File: config.mk
export PLATFORM = asap7
export DESIGN_NAME = ip_rx_serializer
export DESIGN_NICKNAME = d
export VERILOG_FILES = /design/src/rtl/ip_rx_serializer_pkg.sv /design/src/rtl/ip_rx_serializer.sv
export SDC_FILE = /design/constraint.sdc
export NUM_CORES = 1
export LEC_CHECK = 0
export BUFFER_PORTS_ARGS = -buffer_cell BUFx2_ASAP7_75t_R
export CORE_ASPECT_RATIO = 1.5
export CORE_MARGIN = 1
export CORE_UTILIZATION = 44
export CORNER = TC
export CTS_BUF_LIST = BUFx4_ASAP7_75t_R BUFx8_ASAP7_75t_R BUFx16f_ASAP7_75t_R
export DETAILED_ROUTE_END_ITERATION = 10
export PLACE_DENSITY_LB_ADDON = 0.2
export SETUP_SLACK_MARGIN = 2.0
export SLEW_MARGIN = 20
export SYNTH_ARGS = -nofsm -noshare
export SYNTH_HDL_FRONTEND = slang
export SYNTH_SLANG_ARGS = --single-unit
File: constraint.sdc
# times in ps, capacitances in fF
create_clock -name clk -period 550 [get_ports clk]
set_clock_uncertainty 15 [all_clocks]
set_input_delay 55 -clock clk [delete_from_list [all_inputs] [get_ports clk]]
set_output_delay 55 -clock clk [all_outputs]
set_load 2 [all_outputs]
File: src/rtl/ip_rx_serializer_pkg.sv
// Shared definitions for the IP receive serializer: FSM state encoding,
// protocol constants and the prefix byte selector.
package ip_rx_serializer_pkg;

    typedef enum logic [2:0] {
        ST_IDLE    = 3'd0,
        ST_PREFIX  = 3'd1,
        ST_PAYLOAD = 3'd2,
        ST_PAD     = 3'd3,
        ST_DRAIN   = 3'd4
    } state_t;

    localparam logic [7:0]  IP_PROTO_UDP = 8'd17;
    localparam logic [2:0]  PREFIX_LEN   = 3'd6;
    localparam logic [31:0] IP_BCAST     = 32'hFFFF_FFFF;

    // Prefix layout: four source IP octets (first octet first), then the
    // payload length high byte and low byte.
    function automatic logic [7:0] prefixByte(input logic [31:0] srcIp,
                                              input logic [15:0] plen,
                                              input logic [2:0]  idx);
        logic [7:0] b;
        case (idx)
            3'd0:    b = srcIp[31:24];
            3'd1:    b = srcIp[23:16];
            3'd2:    b = srcIp[15:8];
            3'd3:    b = srcIp[7:0];
            3'd4:    b = plen[15:8];
            default: b = plen[7:0];
        endcase
        return b;
    endfunction

endpackage

File: src/rtl/ip_rx_serializer.sv
// IP receive serializer: filters incoming IP datagrams (UDP to this station)
// and writes a 6-byte prefix (source IP, payload length) followed by exactly
// payload-length bytes into a downstream FIFO. Short payloads are zero padded,
// long ones truncated, rejected datagrams drained and counted.
// Optional build macro: IP_RX_SER_BCAST_EN also accepts 255.255.255.255.
module ip_rx_serializer
    import ip_rx_serializer_pkg::*;
(
    input  logic        clk,
    input  logic        reset_n,
    input  logic [31:0] local_ip,
    input  logic        rx_hdr_valid,
    output logic        rx_hdr_ready,
    input  logic [3:0]  rx_ip_ihl,
    input  logic [15:0] rx_ip_length,
    input  logic [7:0]  rx_ip_protocol,
    input  logic [31:0] rx_ip_source_ip,
    input  logic [31:0] rx_ip_dest_ip,
    input  logic [7:0]  rx_payload_tdata,
    input  logic        rx_payload_tvalid,
    output logic        rx_payload_tready,
    input  logic        rx_payload_tlast,
    output logic [7:0]  dout_din,
    input  logic        dout_full_n,
    output logic        dout_write,
    output logic [15:0] drop_count
);

    state_t      r_state;
    logic [31:0] r_srcIp;
    logic [15:0] r_plen;
    logic [2:0]  r_idx;
    logic [15:0] r_cnt;
    logic [15:0] r_dropCount;

    state_t      w_nextState;
    logic [2:0]  w_idxNext;
    logic [15:0] w_cntNext;
    logic [15:0] w_cntInc;
    logic [15:0] w_hdrBytes;
    logic [15:0] w_hdrPlen;
    logic        w_destOk;
    logic        w_accept;
    logic        w_latch;
    logic        w_drop;
    logic        w_hdrReady;

    assign w_hdrBytes = {10'd0, rx_ip_ihl, 2'b00};
    assign w_hdrPlen  = rx_ip_length - w_hdrBytes;
    assign w_cntInc   = r_cnt + 16'd1;

`ifdef IP_RX_SER_BCAST_EN
    assign w_destOk = (rx_ip_dest_ip == local_ip) || (rx_ip_dest_ip == IP_BCAST);
`else
    assign w_destOk = (rx_ip_dest_ip == local_ip);
`endif

    assign w_accept = (rx_ip_protocol == IP_PROTO_UDP) && (rx_ip_ihl >= 4'd5) &&
                      (rx_ip_length > w_hdrBytes) && w_destOk;

    // Header ready is forced low while reset is held so nothing is accepted.
    assign rx_hdr_ready = w_hdrReady && reset_n;
    assign drop_count   = r_dropCount;

    // Next-state, handshake and FIFO write decode for the current state.
    always_comb begin
        w_nextState       = r_state;
        w_idxNext         = r_idx;
        w_cntNext         = r_cnt;
        w_latch           = 1'b0;
        w_drop            = 1'b0;
        w_hdrReady        = 1'b0;
        rx_payload_tready = 1'b0;
        dout_write        = 1'b0;
        dout_din          = 8'h00;
        case (r_state)
            ST_IDLE: begin
                w_hdrReady = 1'b1;
                if (rx_hdr_valid) begin
                    w_latch   = 1'b1;
                    w_idxNext = 3'd0;
                    w_cntNext = 16'd0;
                    if (w_accept) begin
                        w_nextState = ST_PREFIX;
                    end else begin
                        w_drop      = 1'b1;
                        w_nextState = ST_DRAIN;
                    end
                end
            end
            ST_PREFIX: begin
                dout_din   = prefixByte(r_srcIp, r_plen, r_idx);
                dout_write = dout_full_n;
                if (dout_full_n) begin
                    if (r_idx == PREFIX_LEN - 3'd1) begin
                        w_idxNext   = 3'd0;
                        w_nextState = ST_PAYLOAD;
                    end else begin
                        w_idxNext = r_idx + 3'd1;
                    end
                end
            end
            ST_PAYLOAD: begin
                rx_payload_tready = dout_full_n;
                dout_din          = rx_payload_tdata;
                if (rx_payload_tvalid && dout_full_n) begin
                    dout_write = 1'b1;
                    w_cntNext  = w_cntInc;
                    if (w_cntInc == r_plen) begin
                        w_nextState = rx_payload_tlast ? ST_IDLE : ST_DRAIN;
                    end else if (rx_payload_tlast) begin
                        w_nextState = ST_PAD;
                    end
                end
            end
            ST_PAD: begin
                dout_write = dout_full_n;
                if (dout_full_n) begin
                    w_cntNext = w_cntInc;
                    if (w_cntInc == r_plen) begin
                        w_nextState = ST_IDLE;
                    end
                end
            end
            ST_DRAIN: begin
                rx_payload_tready = 1'b1;
                if (rx_payload_tvalid && rx_payload_tlast) begin
                    w_nextState = ST_IDLE;
                end
            end
            default: begin
                w_nextState = ST_IDLE;
            end
        endcase
    end

    // State, latched header fields, counters and the saturating drop counter.
    always_ff @(posedge clk or negedge reset_n) begin
        if (!reset_n) begin
            r_state     <= ST_IDLE;
            r_srcIp     <= 32'd0;
            r_plen      <= 16'd0;
            r_idx       <= 3'd0;
            r_cnt       <= 16'd0;
            r_dropCount <= 16'd0;
        end else begin
            r_state <= w_nextState;
            r_idx   <= w_idxNext;
            r_cnt   <= w_cntNext;
            if (w_latch) begin
                r_srcIp <= rx_ip_source_ip;
                r_plen  <= w_hdrPlen;
            end
            if (w_drop && (r_dropCount != 16'hFFFF)) begin
                r_dropCount <= r_dropCount + 16'd1;
            end
        end
    end

endmodule

File: asap7_excerpts/config.mk
# Excerpt of asap7/config.mk
# The design's config.mk overrides what is set with ?=.
export DONT_USE_CELLS          = *x1p*_ASAP7* *xp*_ASAP7*
export DONT_USE_CELLS          += SDF* ICG*
export IO_PLACER_H             ?= M4
export IO_PLACER_V             ?= M5
export PLACE_DENSITY ?= 0.60
export MIN_ROUTING_LAYER       ?= M2
export MIN_CLK_ROUTING_LAYER   ?= M4
export MAX_ROUTING_LAYER       ?= M7
File: asap7_excerpts/tech.lef
# Excerpt of asap7/lef/asap7_tech_1x_201209.lef
LAYER M1
  TYPE ROUTING ;
  DIRECTION VERTICAL ;
  PITCH 0.036 ;
  WIDTH 0.018 ;
END M1
LAYER M2
  TYPE ROUTING ;
  DIRECTION HORIZONTAL ;
  WIDTH 0.018 ;
  PITCH 0.045 0.036 ;
END M2
LAYER M3
  TYPE ROUTING ;
  DIRECTION VERTICAL ;
  PITCH 0.036 ;
  WIDTH 0.018 ;
END M3
LAYER M4
  TYPE ROUTING ;
  DIRECTION HORIZONTAL ;
  PITCH 0.048 ;
  WIDTH 0.024 ;
END M4
LAYER M5
  TYPE ROUTING ;
  DIRECTION VERTICAL ;
  PITCH 0.048 ;
  WIDTH 0.024 ;
END M5
LAYER M6
  TYPE ROUTING ;
  DIRECTION HORIZONTAL ;
  PITCH 0.064 ;
  WIDTH 0.032 ;
END M6
LAYER M7
  TYPE ROUTING ;
  DIRECTION VERTICAL ;
  PITCH 0.064 ;
  WIDTH 0.032 ;
  TYPE ROUTING ;
  DIRECTION VERTICAL ;
END M7
# Excerpt of asap7/lef/asap7sc7p5t_28_R_1x_220121a.lef
SITE asap7sc7p5t
  CLASS CORE ;
  SIZE 0.054 BY 0.270 ;
END asap7sc7p5t
File: asap7_excerpts/setRC.tcl
# Excerpt of asap7/setRC.tcl
# Resistance in kohm and capacitance in fF, per um of wire. Final timing uses extracted values instead.
set_layer_rc -layer M2 -resistance 4.62311E-02 -capacitance 1.84542E-01
set_layer_rc -layer M3 -resistance 3.63251E-02 -capacitance 1.53955E-01
set_layer_rc -layer M4 -resistance 2.03083E-02 -capacitance 1.89434E-01
set_layer_rc -layer M5 -resistance 1.93005E-02 -capacitance 1.71593E-01
set_layer_rc -layer M6 -resistance 1.18619E-02 -capacitance 1.76146E-01
set_layer_rc -layer M7 -resistance 1.25311E-02 -capacitance 1.47030E-01
set_wire_rc -signal -resistance 3.23151E-02 -capacitance 1.73323E-01
set_wire_rc -clock -resistance 5.13971E-02 -capacitance 1.44549E-01
File: asap7_excerpts/cells.lib
/* An excerpt, not the whole library; the values are those that the flow read. Cells: for some kinds
   of gate, the type with the most instances after synthesis of the first run. Some cells of the
   worst setup path after synthesis of the first run are included. Some of that path's arcs have
   their delay table, with only the index points near the path's slews and loads. Of an arc's
   conditions, only those that set its delay on the path are kept. Further tables are examples, with
   their first few index points only. Units and nominal conditions, the same in each file, are given
   once. Other cells, attributes and tables are omitted. */
/* asap7/lib/NLDM/asap7sc7p5t_AO_RVT_TT_nldm_211120.lib.gz */
library (asap7sc7p5t_AO_RVT_TT_nldm_211120) {
  delay_model : table_lookup;
  capacitive_load_unit (1,ff);
  leakage_power_unit : "1pW";
  time_unit : "1ps";
  voltage_unit : "1V";
  nom_temperature : 25;
  nom_voltage : 0.7;
  operating_conditions (PVT_0P7V_25C) {
    process : 1;
    temperature : 25;
    voltage : 0.7;
  }
  cell (AO21x1_ASAP7_75t_R) {
    area : 0.08748;
    leakage_power () {
      value : 121.333;
    }
    pin (Y) {
      direction : output;
      function : "(A1 * A2) + (B)";
    }
    pin (A1) {
      direction : input;
      capacitance : 0.556025;
    }
    pin (A2) {
      direction : input;
      capacitance : 0.57002;
    }
    pin (B) {
      direction : input;
      capacitance : 0.570737;
    }
  }
}
/* asap7/lib/NLDM/asap7sc7p5t_INVBUF_RVT_TT_nldm_220122.lib.gz */
library (asap7sc7p5t_INVBUF_RVT_TT_nldm_211120) {
  lu_table_template (delay_template_7x7_x1) {
    variable_1 : input_net_transition;
    variable_2 : total_output_net_capacitance;
  }
  cell (BUFx2_ASAP7_75t_R) {
    area : 0.0729;
    pin (Y) {
      direction : output;
      function : "A";
      timing () {
        related_pin : "A";
        timing_sense : positive_unate;
        timing_type : combinational;
        cell_rise (delay_template_7x7_x1) {
          index_1 ("20, 40, 80");
          index_2 ("5.76, 11.52, 23.04");
          values ( \
            "31.5351, 43.0399, 65.9169", \
            "37.1229, 48.6769, 71.4952", \
            "44.615, 56.2311, 79.1033" \
          );
        }
      }
    }
    pin (A) {
      direction : input;
      capacitance : 0.534279;
    }
  }
  cell (INVx1_ASAP7_75t_R) {
    area : 0.04374;
    leakage_power () {
      value : 51.1588;
    }
    pin (Y) {
      direction : output;
      function : "!A";
    }
    pin (A) {
      direction : input;
      capacitance : 0.619928;
    }
  }
}
/* asap7/lib/NLDM/asap7sc7p5t_SEQ_RVT_TT_nldm_220123.lib */
library (asap7sc7p5t_SEQ_RVT_TT_nldm_220123) {
  lu_table_template (delay_template_7x7) {
    variable_1 : input_net_transition;
    variable_2 : total_output_net_capacitance;
  }
  power_lut_template (passive_power_template_7x1) {
    variable_1 : input_transition_time;
  }
  cell (DFFASRHQNx1_ASAP7_75t_R) {
    area : 0.37908;
    leakage_power () {
      value : 288.555;
    }
    pin (QN) {
      direction : output;
      function : "IQN";
      timing () {
        related_pin : "CLK";
        timing_sense : non_unate;
        timing_type : rising_edge;
        cell_fall (delay_template_7x7) {
          index_1 ("5, 10");
          index_2 ("1.44, 2.88, 5.76");
          values ( \
            "58.133, 67.2161, 80.6453", \
            "59.8579, 68.9454, 82.3745" \
          );
        }
      }
    }
    pin (CLK) {
      direction : input;
      capacitance : 0.462899;
      internal_power () {
        when : "(!D * !RESETN * !SETN * !QN)";
        rise_power (passive_power_template_7x1) {
          index_1 ("5, 10, 20");
          values ( \
            "0.267014, 0.264108, 0.259228" \
          );
        }
      }
    }
    pin (D) {
      direction : input;
      capacitance : 0.561679;
    }
    pin (RESETN) {
      direction : input;
      capacitance : 0.73979;
    }
    pin (SETN) {
      direction : input;
      capacitance : 1.07945;
    }
    ff (IQN,IQNN) {
      clear : "!SETN";
      clocked_on : "CLK";
      next_state : "!D";
      preset : "!RESETN";
    }
  }
}
/* asap7/lib/NLDM/asap7sc7p5t_SIMPLE_RVT_TT_nldm_211120.lib.gz */
library (asap7sc7p5t_SIMPLE_RVT_TT_nldm_211120) {
  lu_table_template (delay_template_7x7_x1) {
    variable_1 : input_net_transition;
    variable_2 : total_output_net_capacitance;
  }
  cell (NOR2x1_ASAP7_75t_R) {
    area : 0.08748;
    pin (Y) {
      direction : output;
      function : "(!A * !B)";
      timing () {
        related_pin : "A";
        timing_sense : negative_unate;
        timing_type : combinational;
        cell_rise (delay_template_7x7_x1) {
          index_1 ("10, 20, 40");
          index_2 ("1.44, 2.88");
          values ( \
            "13.9278, 19.6124", \
            "16.6966, 22.4117", \
            "20.6124, 27.3509" \
          );
        }
      }
    }
    pin (A) {
      direction : input;
      capacitance : 1.00136;
    }
    pin (B) {
      direction : input;
      capacitance : 1.01718;
    }
  }
  cell (OR3x1_ASAP7_75t_R) {
    area : 0.08748;
    pin (Y) {
      direction : output;
      function : "(A) + (B) + (C)";
      timing () {
        related_pin : "C";
        timing_sense : positive_unate;
        timing_type : combinational;
        cell_fall (delay_template_7x7_x1) {
          index_1 ("20, 40");
          index_2 ("1.44, 2.88, 5.76");
          values ( \
            "34.7543, 40.6799, 50.9759", \
            "38.4776, 44.4442, 54.7112" \
          );
        }
      }
    }
    pin (A) {
      direction : input;
      capacitance : 0.591509;
    }
    pin (B) {
      direction : input;
      capacitance : 0.553062;
    }
    pin (C) {
      direction : input;
      capacitance : 0.553348;
    }
  }
  cell (XNOR2x2_ASAP7_75t_R) {
    area : 0.16038;
    pin (Y) {
      direction : output;
      function : "(A * B) + (!A * !B)";
      timing () {
        related_pin : "B";
        timing_sense : negative_unate;
        timing_type : combinational;
        when : "!A";
        cell_fall (delay_template_7x7_x1) {
          index_1 ("10, 20, 40");
          index_2 ("1.44, 2.88");
          values ( \
            "35.6131, 39.2336", \
            "38.2382, 41.883", \
            "42.1618, 45.8018" \
          );
        }
      }
    }
    pin (A) {
      direction : input;
      capacitance : 0.972655;
    }
    pin (B) {
      direction : input;
      capacitance : 0.940348;
    }
  }
}
After elaboration in Yosys (flattened, before gate mapping)
Index checks and enable logic that the tools add are counted.

Bits in registers: 86. Bits of input ports: 138.

Add/subtract/negate cells: 4. Magnitude comparators: 2. Equal/unequal tests: 21. Multiplexer cells: 31. Reduce and logical (&&, ||, !) cells: 15.

Operator list (count): 16-bit two-way mux (3); 16-bit one-hot mux with 3 select lines (1); 3-bit two-way mux (14); 8-bit one-hot mux with 5 select lines (1); 16-bit by 1-bit adder with 16-bit output (second input constant) (2); 32-bit == test (1); 16-bit == test (1); 16-bit by 6-bit greater-than comparator with 1-bit output (1); 16-bit != test (second input constant) (1); 8-bit one-hot mux with 2 select lines (1); 16-bit by 6-bit subtractor with 16-bit output (1); 3-bit one-hot mux with 5 select lines (1); 2-bit != test (second input constant) (7); 3-bit by 2-bit == test with 1-bit output (second input constant) (4); 3-bit == test (second input constant) (3); 8-bit by 5-bit == test with 1-bit output (second input constant) (1); 8-bit AND reduction (1); 1-bit logical AND (7); 1-bit two-way mux (7); 3-bit by 1-bit == test with 1-bit output (second input constant) (2); 3-bit logical NOT (2); 3-bit one-hot mux with 2 select lines (1); 4-bit by 3-bit >= comparator with 1-bit output (second input constant) (1); 1-bit one-hot mux with 2 select lines (2); other kinds (7) (7).

Logic depth before layout (Yosys ltp)
Gate-level depths: netlist of the first run.

Depth after elaboration: 8. Gate-level depth with buffers: 11. Depth with buffers taken out: 10.

Worst setup path after synthesis of the first run
OpenSTA, ideal clock, no wires.

Path type: reg-to-reg. Start: register r_dropCount[0], in the netlist drop_count[0]. End: register r_dropCount[1], in the netlist drop_count[1]. Arrival time: 388.8 ps. Setup slack: 137.6 ps. Cell stages (with the launch flop): 10. Period minus slack after synthesis: 412.4 ps. Cell sequence: DFFASRHQNx1 OR5x1 OR2x2 OR4x1 OR3x1 OR3x1 NOR2x1 BUFx2 OR3x1 XNOR2x2.

Cells in the longest elaborated chain, start to end: 2. Elaborated cells on any way between the ends: 3. Classes of those cells: add/sub (1); eq/ne (1); reduce/logical (1).

RTL lines: from (decl) (line ip_rx_serializer.sv:34) `logic [15:0] r_dropCount;`; from (signal assigned) (line ip_rx_serializer.sv:155) `r_dropCount <= r_dropCount + 16'd1;`; branches (longest 2 deep; another with 16-bit by 1-bit adder with 16-bit output).

Several ways; the timed one is not identified. A chain may end at the register's enable or synchronous reset.

Worst setup path after layout of the first run
Start: register r_cnt[1]. End: register r_state[0].

Cells in the longest elaborated chain, start to end: 5. Elaborated cells on any way between the ends: 8. Classes of those cells: add/sub (1); eq/ne (3); mux (3); reduce/logical (1).

RTL lines: from (decl) (line ip_rx_serializer.sv:33) `logic [15:0] r_cnt;`; from (signal assigned) (line ip_rx_serializer.sv:149) `r_cnt <= w_cntNext;`; 16-bit by 1-bit adder with 16-bit output * (line ip_rx_serializer.sv:50) `assign w_cntInc = r_cnt + 16'd1;`; 16-bit == test * (line ip_rx_serializer.sv:109, ip_rx_serializer.sv:120); 3-bit two-way mux (line ip_rx_serializer.sv:109) `if (w_cntInc == r_plen) begin`; 3-bit two-way mux (line ip_rx_serializer.sv:106) `if (rx_payload_tvalid && dout_full_n) begin`; 3-bit one-hot mux with 5 select lines (line ip_rx_serializer.sv:76) `case (r_state)`; to (signal assigned) (line ip_rx_serializer.sv:147) `r_state <= w_nextState;`; to (decl) (line ip_rx_serializer.sv:29) `state_t r_state;`.

Mark *: on every way between the ends. The rest lies on a longest branch, timed or not. The select of a mux whose other input is x is not followed.

The excerpt's cells in the synthesized netlist of the first run
Cells by type: DFFASRHQNx1 (count 86, area of all instances 32.601 um^2); AO21x1 (count 78, area of all instances 6.823 um^2); INVx1 (count 69, area of all instances 3.018 um^2); NOR2x1 (count 39, area of all instances 3.412 um^2); XNOR2x2 (count 33, area of all instances 5.293 um^2); OR3x1 (count 26, area of all instances 2.274 um^2); BUFx2 (count 25, area of all instances 1.822 um^2); types not in the excerpt (27) (count 276, area of all instances 31.230 um^2); all cells (count 632, area of all instances 86.474 um^2).

Worst setup path after synthesis of the first run, arc by arc
OpenSTA, ideal clock, no wires.

Path type: reg-to-reg. Clock arrival at the launching flip-flop: 0.0 ps.

Arc by arc: DFFASRHQNx1 (timing arc CLK -> QN, edges rise -> fall, input slew 0.0 ps, load capacitance 4.68 fF, cell delay 73.9 ps, output arrival 73.9 ps); OR5x1 (timing arc A -> Y, edges fall -> fall, input slew 49.6 ps, load capacitance 1.07 fF, cell delay 49.4 ps, output arrival 123.3 ps); OR2x2 (timing arc B -> Y, edges fall -> fall, input slew 19.1 ps, load capacitance 2.22 fF, cell delay 28.9 ps, output arrival 152.2 ps); OR4x1 (timing arc D -> Y, edges fall -> fall, input slew 14.0 ps, load capacitance 1.65 fF, cell delay 43.5 ps, output arrival 195.6 ps); OR3x1 (timing arc C -> Y, edges fall -> fall, input slew 20.8 ps, load capacitance 2.81 fF, cell delay 40.5 ps, output arrival 236.2 ps); OR3x1 (timing arc C -> Y, edges fall -> fall, input slew 25.9 ps, load capacitance 3.08 fF, cell delay 42.5 ps, output arrival 278.7 ps); NOR2x1 (timing arc A -> Y, edges fall -> rise, input slew 27.8 ps, load capacitance 1.58 fF, cell delay 18.8 ps, output arrival 297.5 ps); BUFx2 (timing arc A -> Y, edges rise -> rise, input slew 20.6 ps, load capacitance 5.85 fF, cell delay 31.9 ps, output arrival 329.4 ps); OR3x1 (timing arc C -> Y, edges rise -> rise, input slew 29.4 ps, load capacitance 1.42 fF, cell delay 24.3 ps, output arrival 353.7 ps); XNOR2x2 (timing arc B -> Y, edges rise -> fall, input slew 16.5 ps, load capacitance 0.56 fF, cell delay 35.1 ps, output arrival 388.8 ps).

Arrival time: 388.8 ps. Data required time: 526.4 ps. Setup slack: 137.6 ps.

==> metrics.md, run 1 <==
| Metric | Value |
|---|---|
| Post-route cell area | 107 um2 |
| Synthesized area | 86.5 um2 |
| Synthesized flop and latch total | 86 |
| Post-Place Cell Area | 104 um2 |
| R2r worst-path depth | 8 |
| Critical Path Sink Type | flip-flop |
| Die W | 13.4 um |
| Peak supply drop | 0.00262 V |
| Main synth FF type | DFFASRHQNx1 |
| H-Tree Depth | 3 |
| Layout Nets | 1,034 |
| Largest net degree at the start of global routing | 71 |
| Ys async rst share | 100% |
| Worst-Margin Slew | 225 ps |
| Fin crit share | 86.5% |
| Post-cts sizing count | 0 |
| Worst r2r src | r_cnt[1] |
| Slew Limit Fails | 0 |
| RePlAce Congestion | 0.584 |
| Endpoints failing hold | 0 |
| # setup viols final | 0 |
| Final worst slack | 74.1 ps |
| Status | complete, no violations |
| FMAX | 2.10 GHz |
| Worst-skew pair later-pin latency | 68 ps |
| P_sw | 293 uW |
| Reg power frac | 41.2% |
| Area Overhead vs Synth | 24.1% |
| Cell internal pwr | 508 uW |
| Clock-pin slew on the worst setup and hold paths | 26 ps |
| Max clock buf depth | 2 |
| Tmin final | 476 ps |
| Worst Hold End | r_srcIp[11] |
| Die area | 258 um2 |
| Synth area leaders | DFFASRHQNx1, AO21x1, XOR2x2 |
| HPWL after DPL | 1700 um |
| Reg2reg end | r_state[0] |
| Initial Util | 44.6% |
| HP Start | rx_ip_source_ip[11] |
| Crit path max fanout | 12 |
| Yosys Warn Count | 1 |
| Clock Sinks | 86 |
| Die Span Y | 19.2 um |
| Leakage | 74.9 nW |
| Seq/Total Area, Yosys | 37.7% |
| Global Route M4 Usage | 4.25% |
| DR vias/cell | 6.80 |
| Routed vias | 6,953 |
| Max Cap Viol | 0 |
| Setup crit start kind | flip-flop |
| Pre-CTS setup slack | 85.3 ps |
| Mean Syn Cell Area | 0.137 um2 |
| Post-route DRC | 0 |
| R2R Setup Slk | 74 ps |
| Unique cell type count in the Yosys netlist | 34 |
| Row Count | 63 |
| Root buf cell | BUFx4 |
| Clock tree from TritonCTS | built |
| Total track usage | 10.0% |
| Initial DRC Count | 186 |
| N_diodes | 0 |
| Filler instances | 1,066 |
| Core area | 194 um2 |
| Fraction of layout cells with a size suffix above 1 | 39.4% |
| Setup_tns | 0 ps |
| GR Util M2 | 19.3% |
| DR pass1 iterations | 4 |
| Placed cell count | 983 |
| Routed WL | 2110 um |
| Pwr/cell area | 7470 nW/um2 |
| M3 usage | 22.1% |
| Num CTS Buffers | 9 |
| Clock share of power | 12.4% |
| Max transition margin | 29.5% |
| Vias in the first global route | 6,654 |
| Hold depth | 3 |
| First-pass GRT wire length | 3250 um |
| Gate Count Post-Synth | 632 |
| # port buffers | 164 |
| Unrepaired setup endpoints after global routing | no |
| Share of the synthesized area in the top cell type | 37.7% |
| Busiest grt layer | M3 |
| Fin cells | 1,023 |
| Area leader, netlist | DFFASRHQNx1 |
| Hold Crit Class | input port to flip-flop |
| Post-layout util | 55.4% |
| I/O pin cnt | 165 |
| Routed Antenna Nets | 0 |
| Gr ovfl total | 0 |
| Switching share of power | 36.5% |
| Worst path arrival time | 520 ps |
| Logic pwr share | 46.4% |
| Critical path data required time | 594 ps |
| Worst setup path class | flip-flop to flip-flop |
| Drt wl/cell | 2.07 um |
sequential cells by signal, indices dropped and copies added (netlist names):
| signal | flops |
|---|---|
| drop_count | 16 |
| r_cnt | 16 |
| r_idx | 3 |
| r_plen | 16 |
| r_srcIp | 32 |
| r_state | 3 |
power groups by stage:
stage	clock network [mW]	registers, mW	logic, mW
detailed placement	0	0.334	0.366
global route	0.107	0.334	0.388
global placement	0	0.333	0.362
floorplan	0	0.307	0.321
finish	0.0994	0.330	0.372
CTS	0.100	0.330	0.371
cells by family after synthesis:
kind of cell / synth area share, %
AND/OR/NAND/NOR: 21.0
AO/OA/AOI/OAI: 21.4
buffers and inverters: 6.07
flip-flops: 37.7
XOR/XNOR: 13.0
adder cells (fa/ha/maj): 0.776
other: 0.0506
how the worst max path moves through the flow:
| stage | start | to | slack, ps |
|---|---|---|---|
| after global placement | r_cnt[1] | r_state[0] | 92 |
| after floorplan | drop_count[0] | drop_count[1] | 138 |
| final | r_cnt[1] | r_state[0] | 74 |
| after CTS | r_cnt[1] | r_state[0] | 80 |
| after detailed placement | r_cnt[1] | r_state[0] | 85 |
| after global routing | r_cnt[1] | r_state[0] | 67 |
cells in the final DEF, fill, tap and decap left out, types with 17 or more instances in the layout:
| master | instances |
|---|---|
| DFFASRHQNx1 | 86 |
| AND2x2 | 17 |
| OR3x1 | 26 |
| OR4x1 | 26 |
| INVx1 | 69 |
| XNOR2x2 | 33 |
| TIEHIx1 | 86 |
| NAND2x1 | 33 |
| BUFx2 | 189 |
| OA21x2 | 27 |
| AO21x1 | 78 |
| NOR2x1 | 39 |
| AND3x1 | 32 |
| OAI21x1 | 19 |
| XOR2x2 | 37 |
final cells by class:
| class | instances | area [um2] | area share [%] |
|---|---|---|---|
| Tie cell | 86 | 3.76 | 3.51 |
| Multi-Input combinational cell | 447 | 48.6 | 45.3 |
| Clock inverter | 2 | 0.131 | 0.122 |
| Tap cell | 126 | 3.67 | 3.42 |
| Inverter | 69 | 3.02 | 2.81 |
| Sequential cell | 86 | 32.6 | 30.4 |
| Timing Repair Buffer | 195 | 14.3 | 13.3 |
| Clock buffer | 12 | 1.22 | 1.14 |
synth_stat cells (all sizes together) (10+ instances only):
| cell | count |
|---|---|
| DFFASRHQN | 86 |
| AND3 | 32 |
| NAND2 | 33 |
| NOR2 | 39 |
| AND2 | 17 |
| AO32 | 11 |
| XOR2 | 37 |
| INV | 69 |
| OR4 | 26 |
| OR3 | 26 |
| OA211 | 13 |
| AO21 | 78 |
| BUF | 29 |
| OR5 | 10 |
| XNOR2 | 33 |
| OA21 | 27 |
| OAI21 | 19 |
what timing repair did:
action	in CTS	in global routing
setup buffers	0	0
hold buffers	25	1
endpoints found under the hold margin	39	1
layer usage:
metal | wire, um | vias to the layer above
M7 | 0 | -
M6 | 0 | 0
M5 | 78 | 0
M4 | 226 | 85
M3 | 1130 | 465
M2 | 680 | 3766
M1 | - | 2637
worst max-delay path, stage by stage, from the launching register on:
cell and delay [ps]:
DFFASRHQNx1 90, OR5x1 88, OR2x2 46, OR4x1 59, XOR2x2 35, AO221x1 31
AND3x1 26, OR4x1 39, OA211x2 37
per-stage QoR:
stage / total power, mW / hold slack (ps)
global placement: 0.695 / 46.0
CTS: 0.801 / 3.83
finish: 0.801 / 5.90
floorplan: 0.627 / 18.8
global route: 0.829 / 0.632
detailed placement: 0.700 / 46.0
No activity file was read; power rests on OpenSTA's default activity.
==> inputs of run 2 (changes only) <==
--- a/config.mk
+++ b/config.mk
@@ -13,6 +13,7 @@
 export CTS_BUF_LIST = BUFx4_ASAP7_75t_R BUFx8_ASAP7_75t_R BUFx16f_ASAP7_75t_R
 export DETAILED_ROUTE_END_ITERATION = 10
 export PLACE_DENSITY_LB_ADDON = 0.2
+export REMOVE_ABC_BUFFERS = 1
 export SETUP_SLACK_MARGIN = 2.0
 export SLEW_MARGIN = 20
 export SYNTH_ARGS = -nofsm -noshare
==> constraint.sdc (replaced) <==
# times in ps, capacitances in fF
create_clock -name clk -period 547 [get_ports clk]
set_clock_uncertainty 15 [all_clocks]
set_input_delay 54.7 -clock clk [delete_from_list [all_inputs] [get_ports clk]]
set_output_delay 54.7 -clock clk [all_outputs]
set_load 2 [all_outputs]
==> metrics.md, run 2 (synthesis results as in run 1) <==
| Metric | Value |
|---|---|
| Status | complete, no violations (unchanged) |
| Leakage | 75.7 nW (was 74.9 nW) |
| Routed WL | 2100 um (was 2110 um) |
| Fin crit share | 86.5% (about the same) |
| Post-Place Cell Area | 104 um2 (about the same) |
| Slowest stage delay, CP | 92 ps (was 90 ps) |
| Routed vias | 6,906 (was 6,953) |
| FMAX | 2.11 GHz (was 2.10 GHz) |
| Min Hold Slack | 4.19 ps (was 5.90 ps) |
| H-Tree Depth | 3 (unchanged) |
| Fraction of layout cells with a size suffix above 1 | 39.8% (was 39.4%) |
| Routed Antenna Nets | 0 (unchanged) |
| Die Span Y | 19.2 um (unchanged) |
| Unrepaired setup endpoints after global routing | no (unchanged) |
| Peak supply drop | 0.00285 V (was 0.00262 V) |
| Critical path data required time | 583 ps (was 594 ps) |
| Num CTS Buffers | 9 (unchanged) |
| Die W | 13.4 um (unchanged) |
| Fin cells | 1,030 (was 1,023) |
| Top reg by flops | r_srcIp (unchanged) |
| Setup crit start kind | flip-flop (unchanged) |
| Vias in the first global route | 6,944 (was 6,654) |
| HPWL after DPL | 1660 um (was 1700 um) |
| Slew Limit Fails | 0 (unchanged) |
| Worst-Margin Slew | 178 ps (was 225 ps) |
| Worst setup path class | flip-flop to flip-flop (unchanged) |
| Total track usage | 10.1% (was 10.0%) |
| Worst-skew pair later-pin latency | 67 ps (was 68 ps) |
| Max transition margin | 44.3% (was 29.5%) |
| Setup_tns | 0 ps (unchanged) |
| Worst path arrival time | 509 ps (was 520 ps) |
| DR pass1 iterations | 5 (was 4) |
| Placed cell count | 984 (was 983) |
| Post-layout util | 55.9% (was 55.4%) |
| # port buffers | 164 (unchanged) |
| Max FFs per register | 32 (unchanged) |
| N_diodes | 0 (unchanged) |
| Root buf cell | BUFx4 (unchanged) |
| RePlAce Congestion | 0.573 (was 0.584) |
| Final worst slack | 73.6 ps (was 74.1 ps) |
| Post-route DRC | 0 (unchanged) |
| Clock tree from TritonCTS | built (unchanged) |
| Drt wl/cell | 2.04 um (was 2.07 um) |
| Gr ovfl total | 0 (unchanged) |
| DR vias/cell | 6.70 (was 6.80) |
| Initial DRC Count | 181 (was 186) |
| Design Power | 813 uW (was 801 uW) |
| Row Count | 63 (unchanged) |
| HP Start | rx_ip_source_ip[21] (was rx_ip_source_ip[11]) |
| Layout Nets | 1,039 (was 1,034) |
| First-pass GRT wire length | 3350 um (was 3250 um) |
| Worst r2r src | r_cnt[1] (unchanged) |
| Crit path cell chain | OR5x1 > OR2x2 > OR4x1 > XOR2x2 > AO221x1 > AND5x1 > AO22x1 > AO21x1 (was OR5x1 > OR2x2 > OR4x1 > XOR2x2 > AO221x1 > AND3x1 > OR4x1 > OA211x2) |
| Max clock buf depth | 2 (unchanged) |
| Area Overhead vs Synth | 25.3% (was 24.1%) |
| Setup Fix Bufs, Post-CTS | 0 (unchanged) |
| Largest net degree at the start of global routing | 58 (was 71) |
| Pre-CTS setup slack | 81.2 ps (was 85.3 ps) |
| Commonest non-fill, non-tap cell in the layout | BUFx2 (unchanged) |
| Clock Sinks | 86 (unchanged) |
| Crit path max fanout | 12 (unchanged) |
| Clock-pin slew on the worst setup and hold paths | 31 ps (was 26 ps) |
| Tmin final | 473 ps (was 476 ps) |
| Hold Crit Class | input port to flip-flop (unchanged) |
| Initial Util | 44.6% (unchanged) |
| Endpoints failing hold | 0 (unchanged) |
| # setup viols final | 0 (unchanged) |
| Core area | 194 um2 (unchanged) |
| Commonest non-fill, non-tap cells in the layout | BUFx2, DFFASRHQNx1, TIEHIx1 (unchanged) |
| CP startpoint | r_cnt[1] (unchanged) |
| I/O pin cnt | 165 (unchanged) |
| Pwr/cell area | 7500 nW/um2 (was 7470 nW/um2) |
| Die area | 258 um2 (unchanged) |
| Critical Path Sink Type | flip-flop (unchanged) |
| Max Cap Viol | 0 (unchanged) |
| Post-route cell area | 108 um2 (was 107 um2) |
| Slowest cell on crit path | DFFASRHQNx1 (unchanged) |
==> run 2: cell types whose count changed in the layout (fill, tap and decap cells not counted) <==
cell / previous run / this run
BUFx2: 189 / 193
BUFx3: 6 / 7
BUFx4: 12 / 9
CKINVDCx5p33: 0 / 2
INVx2: 1 / 2
INVx3: 1 / 0
INVx5: 0 / 1
INVx6: 0 / 2
==> run 2: power breakdown <==
part / total, mW / internal, mW / switching, mW
Clock: 0.112 / 0.0373 / 0.0746
Combinational: 0.373 / 0.219 / 0.154
Sequential: 0.328 / 0.251 / 0.0762
Total: 0.813 / 0.508 / 0.305
==> run 2: cell type report <==
class                      count  area (um2)
fill                        1029        85.5
sequential                    86        32.6
multi-input combinational    447        48.6
clock inverter                 7        1.09
inverter                      69        3.02
tap                          126        3.67
clock buffer                   9       0.919
timing repair buffer         200        14.7
tie                           86        3.76
==> run 2: layer usage <==
| metal | up-vias | global-route usage [%] | wire (um) |
|---|---|---|---|
| M4 | 82 | 4.10 | 223 |
| M6 | 0 | 0 | 0 |
| M7 | - | 0 | 0 |
| M2 | 3710 | 19.6 | 671 |
| M5 | 0 | 3.48 | 99 |
| M1 | 2649 | - | - |
| M3 | 465 | 22.0 | 1100 |
==> run 2: final timing paths <==
path	depth (start not counted)	end	slack, ps
setup reg to reg	8	r_state[2]	74
max in group asynchronous	3	r_plen[5]	442
setup / recovery	8	r_state[2]	74
min in group asynchronous	3	r_srcIp[31]	25
hold reg to reg	1	r_plen[10]	50
hold / removal	3	r_srcIp[21]	4
==> run 2: worst max-delay path: cells and delay by family, from the launching register on <==
family          cells  cell delay [ps]
compound gates      3               72
xor+xnor            1               43
simple gates        4              235
flops               1               92
==> run 2: what timing repair did <==
item,CTS,global route
setup endpoints to repair,0,0
gates resized for setup,0,0
hold endpoints to repair,55,2
hold buffers,28,2
==> inputs of run 3 (changes only) <==
--- a/config.mk
+++ b/config.mk
@@ -12,6 +12,7 @@
 export CORNER = TC
 export CTS_BUF_LIST = BUFx4_ASAP7_75t_R BUFx8_ASAP7_75t_R BUFx16f_ASAP7_75t_R
 export DETAILED_ROUTE_END_ITERATION = 10
+export HOLD_SLACK_MARGIN = 8.0
 export PLACE_DENSITY_LB_ADDON = 0.2
 export REMOVE_ABC_BUFFERS = 1
 export SETUP_SLACK_MARGIN = 2.0
==> metrics.md, run 3 (synthesis results as in run 1) <==
| Metric | Value |
|---|---|
| Clock tree from TritonCTS | built (unchanged) |
| Final worst slack | 72.6 ps (was 73.6 ps) |
| Worst-skew pair later-pin latency | 67 ps (about the same) |
| WP buf/inv | 0 (unchanged) |
| Area Overhead vs Synth | 27.9% (was 25.3%) |
| Drt wl/cell | 2.00 um (was 2.04 um) |
| Post-route DRC | 0 (unchanged) |
| Fin crit share | 86.7% (was 86.5%) |
| Top reg by flops | r_srcIp (unchanged) |
| R2R Setup Slk | 73 ps (was 74 ps) |
| Max FFs per register | 32 (unchanged) |
| RePlAce Congestion | 0.573 (unchanged) |
| FMAX | 2.11 GHz (about the same) |
| Unrepaired setup endpoints after global routing | no (unchanged) |
| Worst path arrival time | 510 ps (was 509 ps) |
| Design Power | 817 uW (was 813 uW) |
| Fraction of layout cells with a size suffix above 1 | 41.8% (was 39.8%) |
| Clock-pin slew on the worst setup and hold paths | 31 ps (about the same) |
| Pre-CTS setup slack | 81.2 ps (unchanged) |
| Critical path data required time | 583 ps (about the same) |
| Root buf cell | BUFx4 (unchanged) |
| # setup viols final | 0 (unchanged) |
| Routed Antenna Nets | 0 (unchanged) |
| Hold Crit Class | input port to flip-flop (unchanged) |
| Slew Limit Fails | 0 (unchanged) |
| Crit-path leading delay family | simple AND/OR/NAND/NOR gates (unchanged) |
| Max transition margin | 44.8% (was 44.3%) |
| Row Count | 63 (unchanged) |
| HPWL after DPL | 1660 um (unchanged) |
| Largest net degree at the start of global routing | 58 (unchanged) |
| Routed WL | 2120 um (was 2100 um) |
| Core area | 194 um2 (unchanged) |
| M2 wire length | 668 um (was 671 um) |
| I/O pin cnt | 165 (unchanged) |
| Crit path max fanout | 12 (unchanged) |
| Initial Util | 44.6% (unchanged) |
| DR WL M3 | 1120 um (was 1100 um) |
| Slowest stage delay, CP | 92 ps (about the same) |
| Endpoints failing hold | 0 (unchanged) |
| Vias in the first global route | 7,179 (was 6,944) |
| Post-cts sizing count | 0 (unchanged) |
| Critical Path Sink Type | flip-flop (unchanged) |
| Max Cap Viol | 0 (unchanged) |
| Crit path cell chain | OR5x1 > OR2x2 > OR4x1 > XOR2x2 > AO221x1 > AND5x1 > AO22x1 > AO21x1 (unchanged) |
| Initial DRC Count | 164 (was 181) |
| Slowest cell on crit path | DFFASRHQNx1 (unchanged) |
| Leakage | 77.9 nW (was 75.7 nW) |
| Clock Sinks | 86 (unchanged) |
| Worst-Margin Slew | 177 ps (was 178 ps) |
| Commonest non-fill, non-tap cells in the layout | BUFx2, DFFASRHQNx1, TIEHIx1 (unchanged) |
| Placed cell count | 984 (unchanged) |
| First-pass GRT wire length | 3400 um (was 3350 um) |
| Die W | 13.4 um (unchanged) |
| Gr ovfl total | 0 (unchanged) |
| Num CTS Buffers | 9 (unchanged) |
| Fin cells | 1,061 (was 1,030) |
| Setup_tns | 0 ps (unchanged) |
| Status | complete, no violations (unchanged) |
| M4 wire length | 230 um (was 223 um) |
| H-Tree Depth | 3 (unchanged) |
| Total track usage | 10.2% (was 10.1%) |
| Tmin final | 474 ps (was 473 ps) |
| Routed vias | 7,035 (was 6,906) |
| N_diodes | 0 (unchanged) |
| Layout Nets | 1,070 (was 1,039) |
| Worst setup path class | flip-flop to flip-flop (unchanged) |
| Commonest non-fill, non-tap cell in the layout | BUFx2 (unchanged) |
| Pwr/cell area | 7390 nW/um2 (was 7500 nW/um2) |
| # port buffers | 164 (unchanged) |
| Die area | 258 um2 (unchanged) |
| DR pass1 iterations | 4 (was 5) |
| DR vias/cell | 6.63 (was 6.70) |
| Die Span Y | 19.2 um (unchanged) |
| Peak supply drop | 0.00285 V (about the same) |
| Max clock buf depth | 2 (unchanged) |
| Setup crit start kind | flip-flop (unchanged) |
-- run 3: cell types whose count changed in the layout (fill, tap and decap cells not counted), sizes merged --
| cell | previous run | this run |
|---|---|---|
| BUF | 209 | 240 |
-- run 3: routing by layer --
| layer | vias to the layer above | part of all wire (%) | global-route usage (%) |
|---|---|---|---|
| M7 | - | 0 | 0 |
| M6 | 0 | 0 | 0 |
| M5 | 2 | 4.6 | 3.50 |
| M4 | 88 | 11 | 4.11 |
| M3 | 487 | 53 | 22.4 |
| M2 | 3747 | 32 | 19.7 |
| M1 | 2711 | - | - |
-- run 3: per-stage QoR --
step	hold WS [ps]	cell area [um2]	utilization, %
6_report	12.7	111	57.1
3_3_place_gp	51.9	104	53.7
4_1_cts	8.15	111	57.0
2_1_floorplan	18.5	88.0	-
5_1_grt	10.8	111	57.1
3_5_place_dp	52.3	104	53.7
-- run 3: area by class of cell --
cell class,instances,area (um2)
fillers,1035,83.2
repair buffers,231,16.9
tie cells,86,3.76
inverters,69,3.02
flip-flops and latches,86,32.6
well taps,126,3.67
clock inverters,7,1.09
clock buffers,9,0.919
multi-input cells,447,48.6
-- run 3: worst register-to-register path: cells and delay by family, from the launching register on --
family                    cells  stage delay, ps
and+or+nand+nor               4             236
DFF                           1              92
AOI/OAI and AO/OA             3              73
xor gates and xnor gates      1              43
-- run 3: what timing repair did --
action                                 4_1_cts  5_1_grt
setup buffers                                0        0
hold buffers                                60        1
endpoints found under the hold margin       64        1
-- run 3: final timing paths --
check / startpoint / depth (start not counted) / endpoint
worst max-delay path: r_cnt[1] / 8 / r_state[2]
worst min-delay path: dout_full_n / 3 / r_idx[1]
worst max register to register: r_cnt[1] / 8 / r_state[2]
worst min register to register: r_plen[10] / 1 / r_plen[10]
max in group asynchronous: reset_n / 3 / r_plen[5]
min in group asynchronous: reset_n / 3 / r_srcIp[31]
-- run 3: power breakdown --
part	switching, mW	internal (mW)	total, mW
Sequential	0.0764	0.251	0.328
Clock	0.0746	0.0373	0.112
Combinational	0.155	0.222	0.377
Total	0.306	0.510	0.817
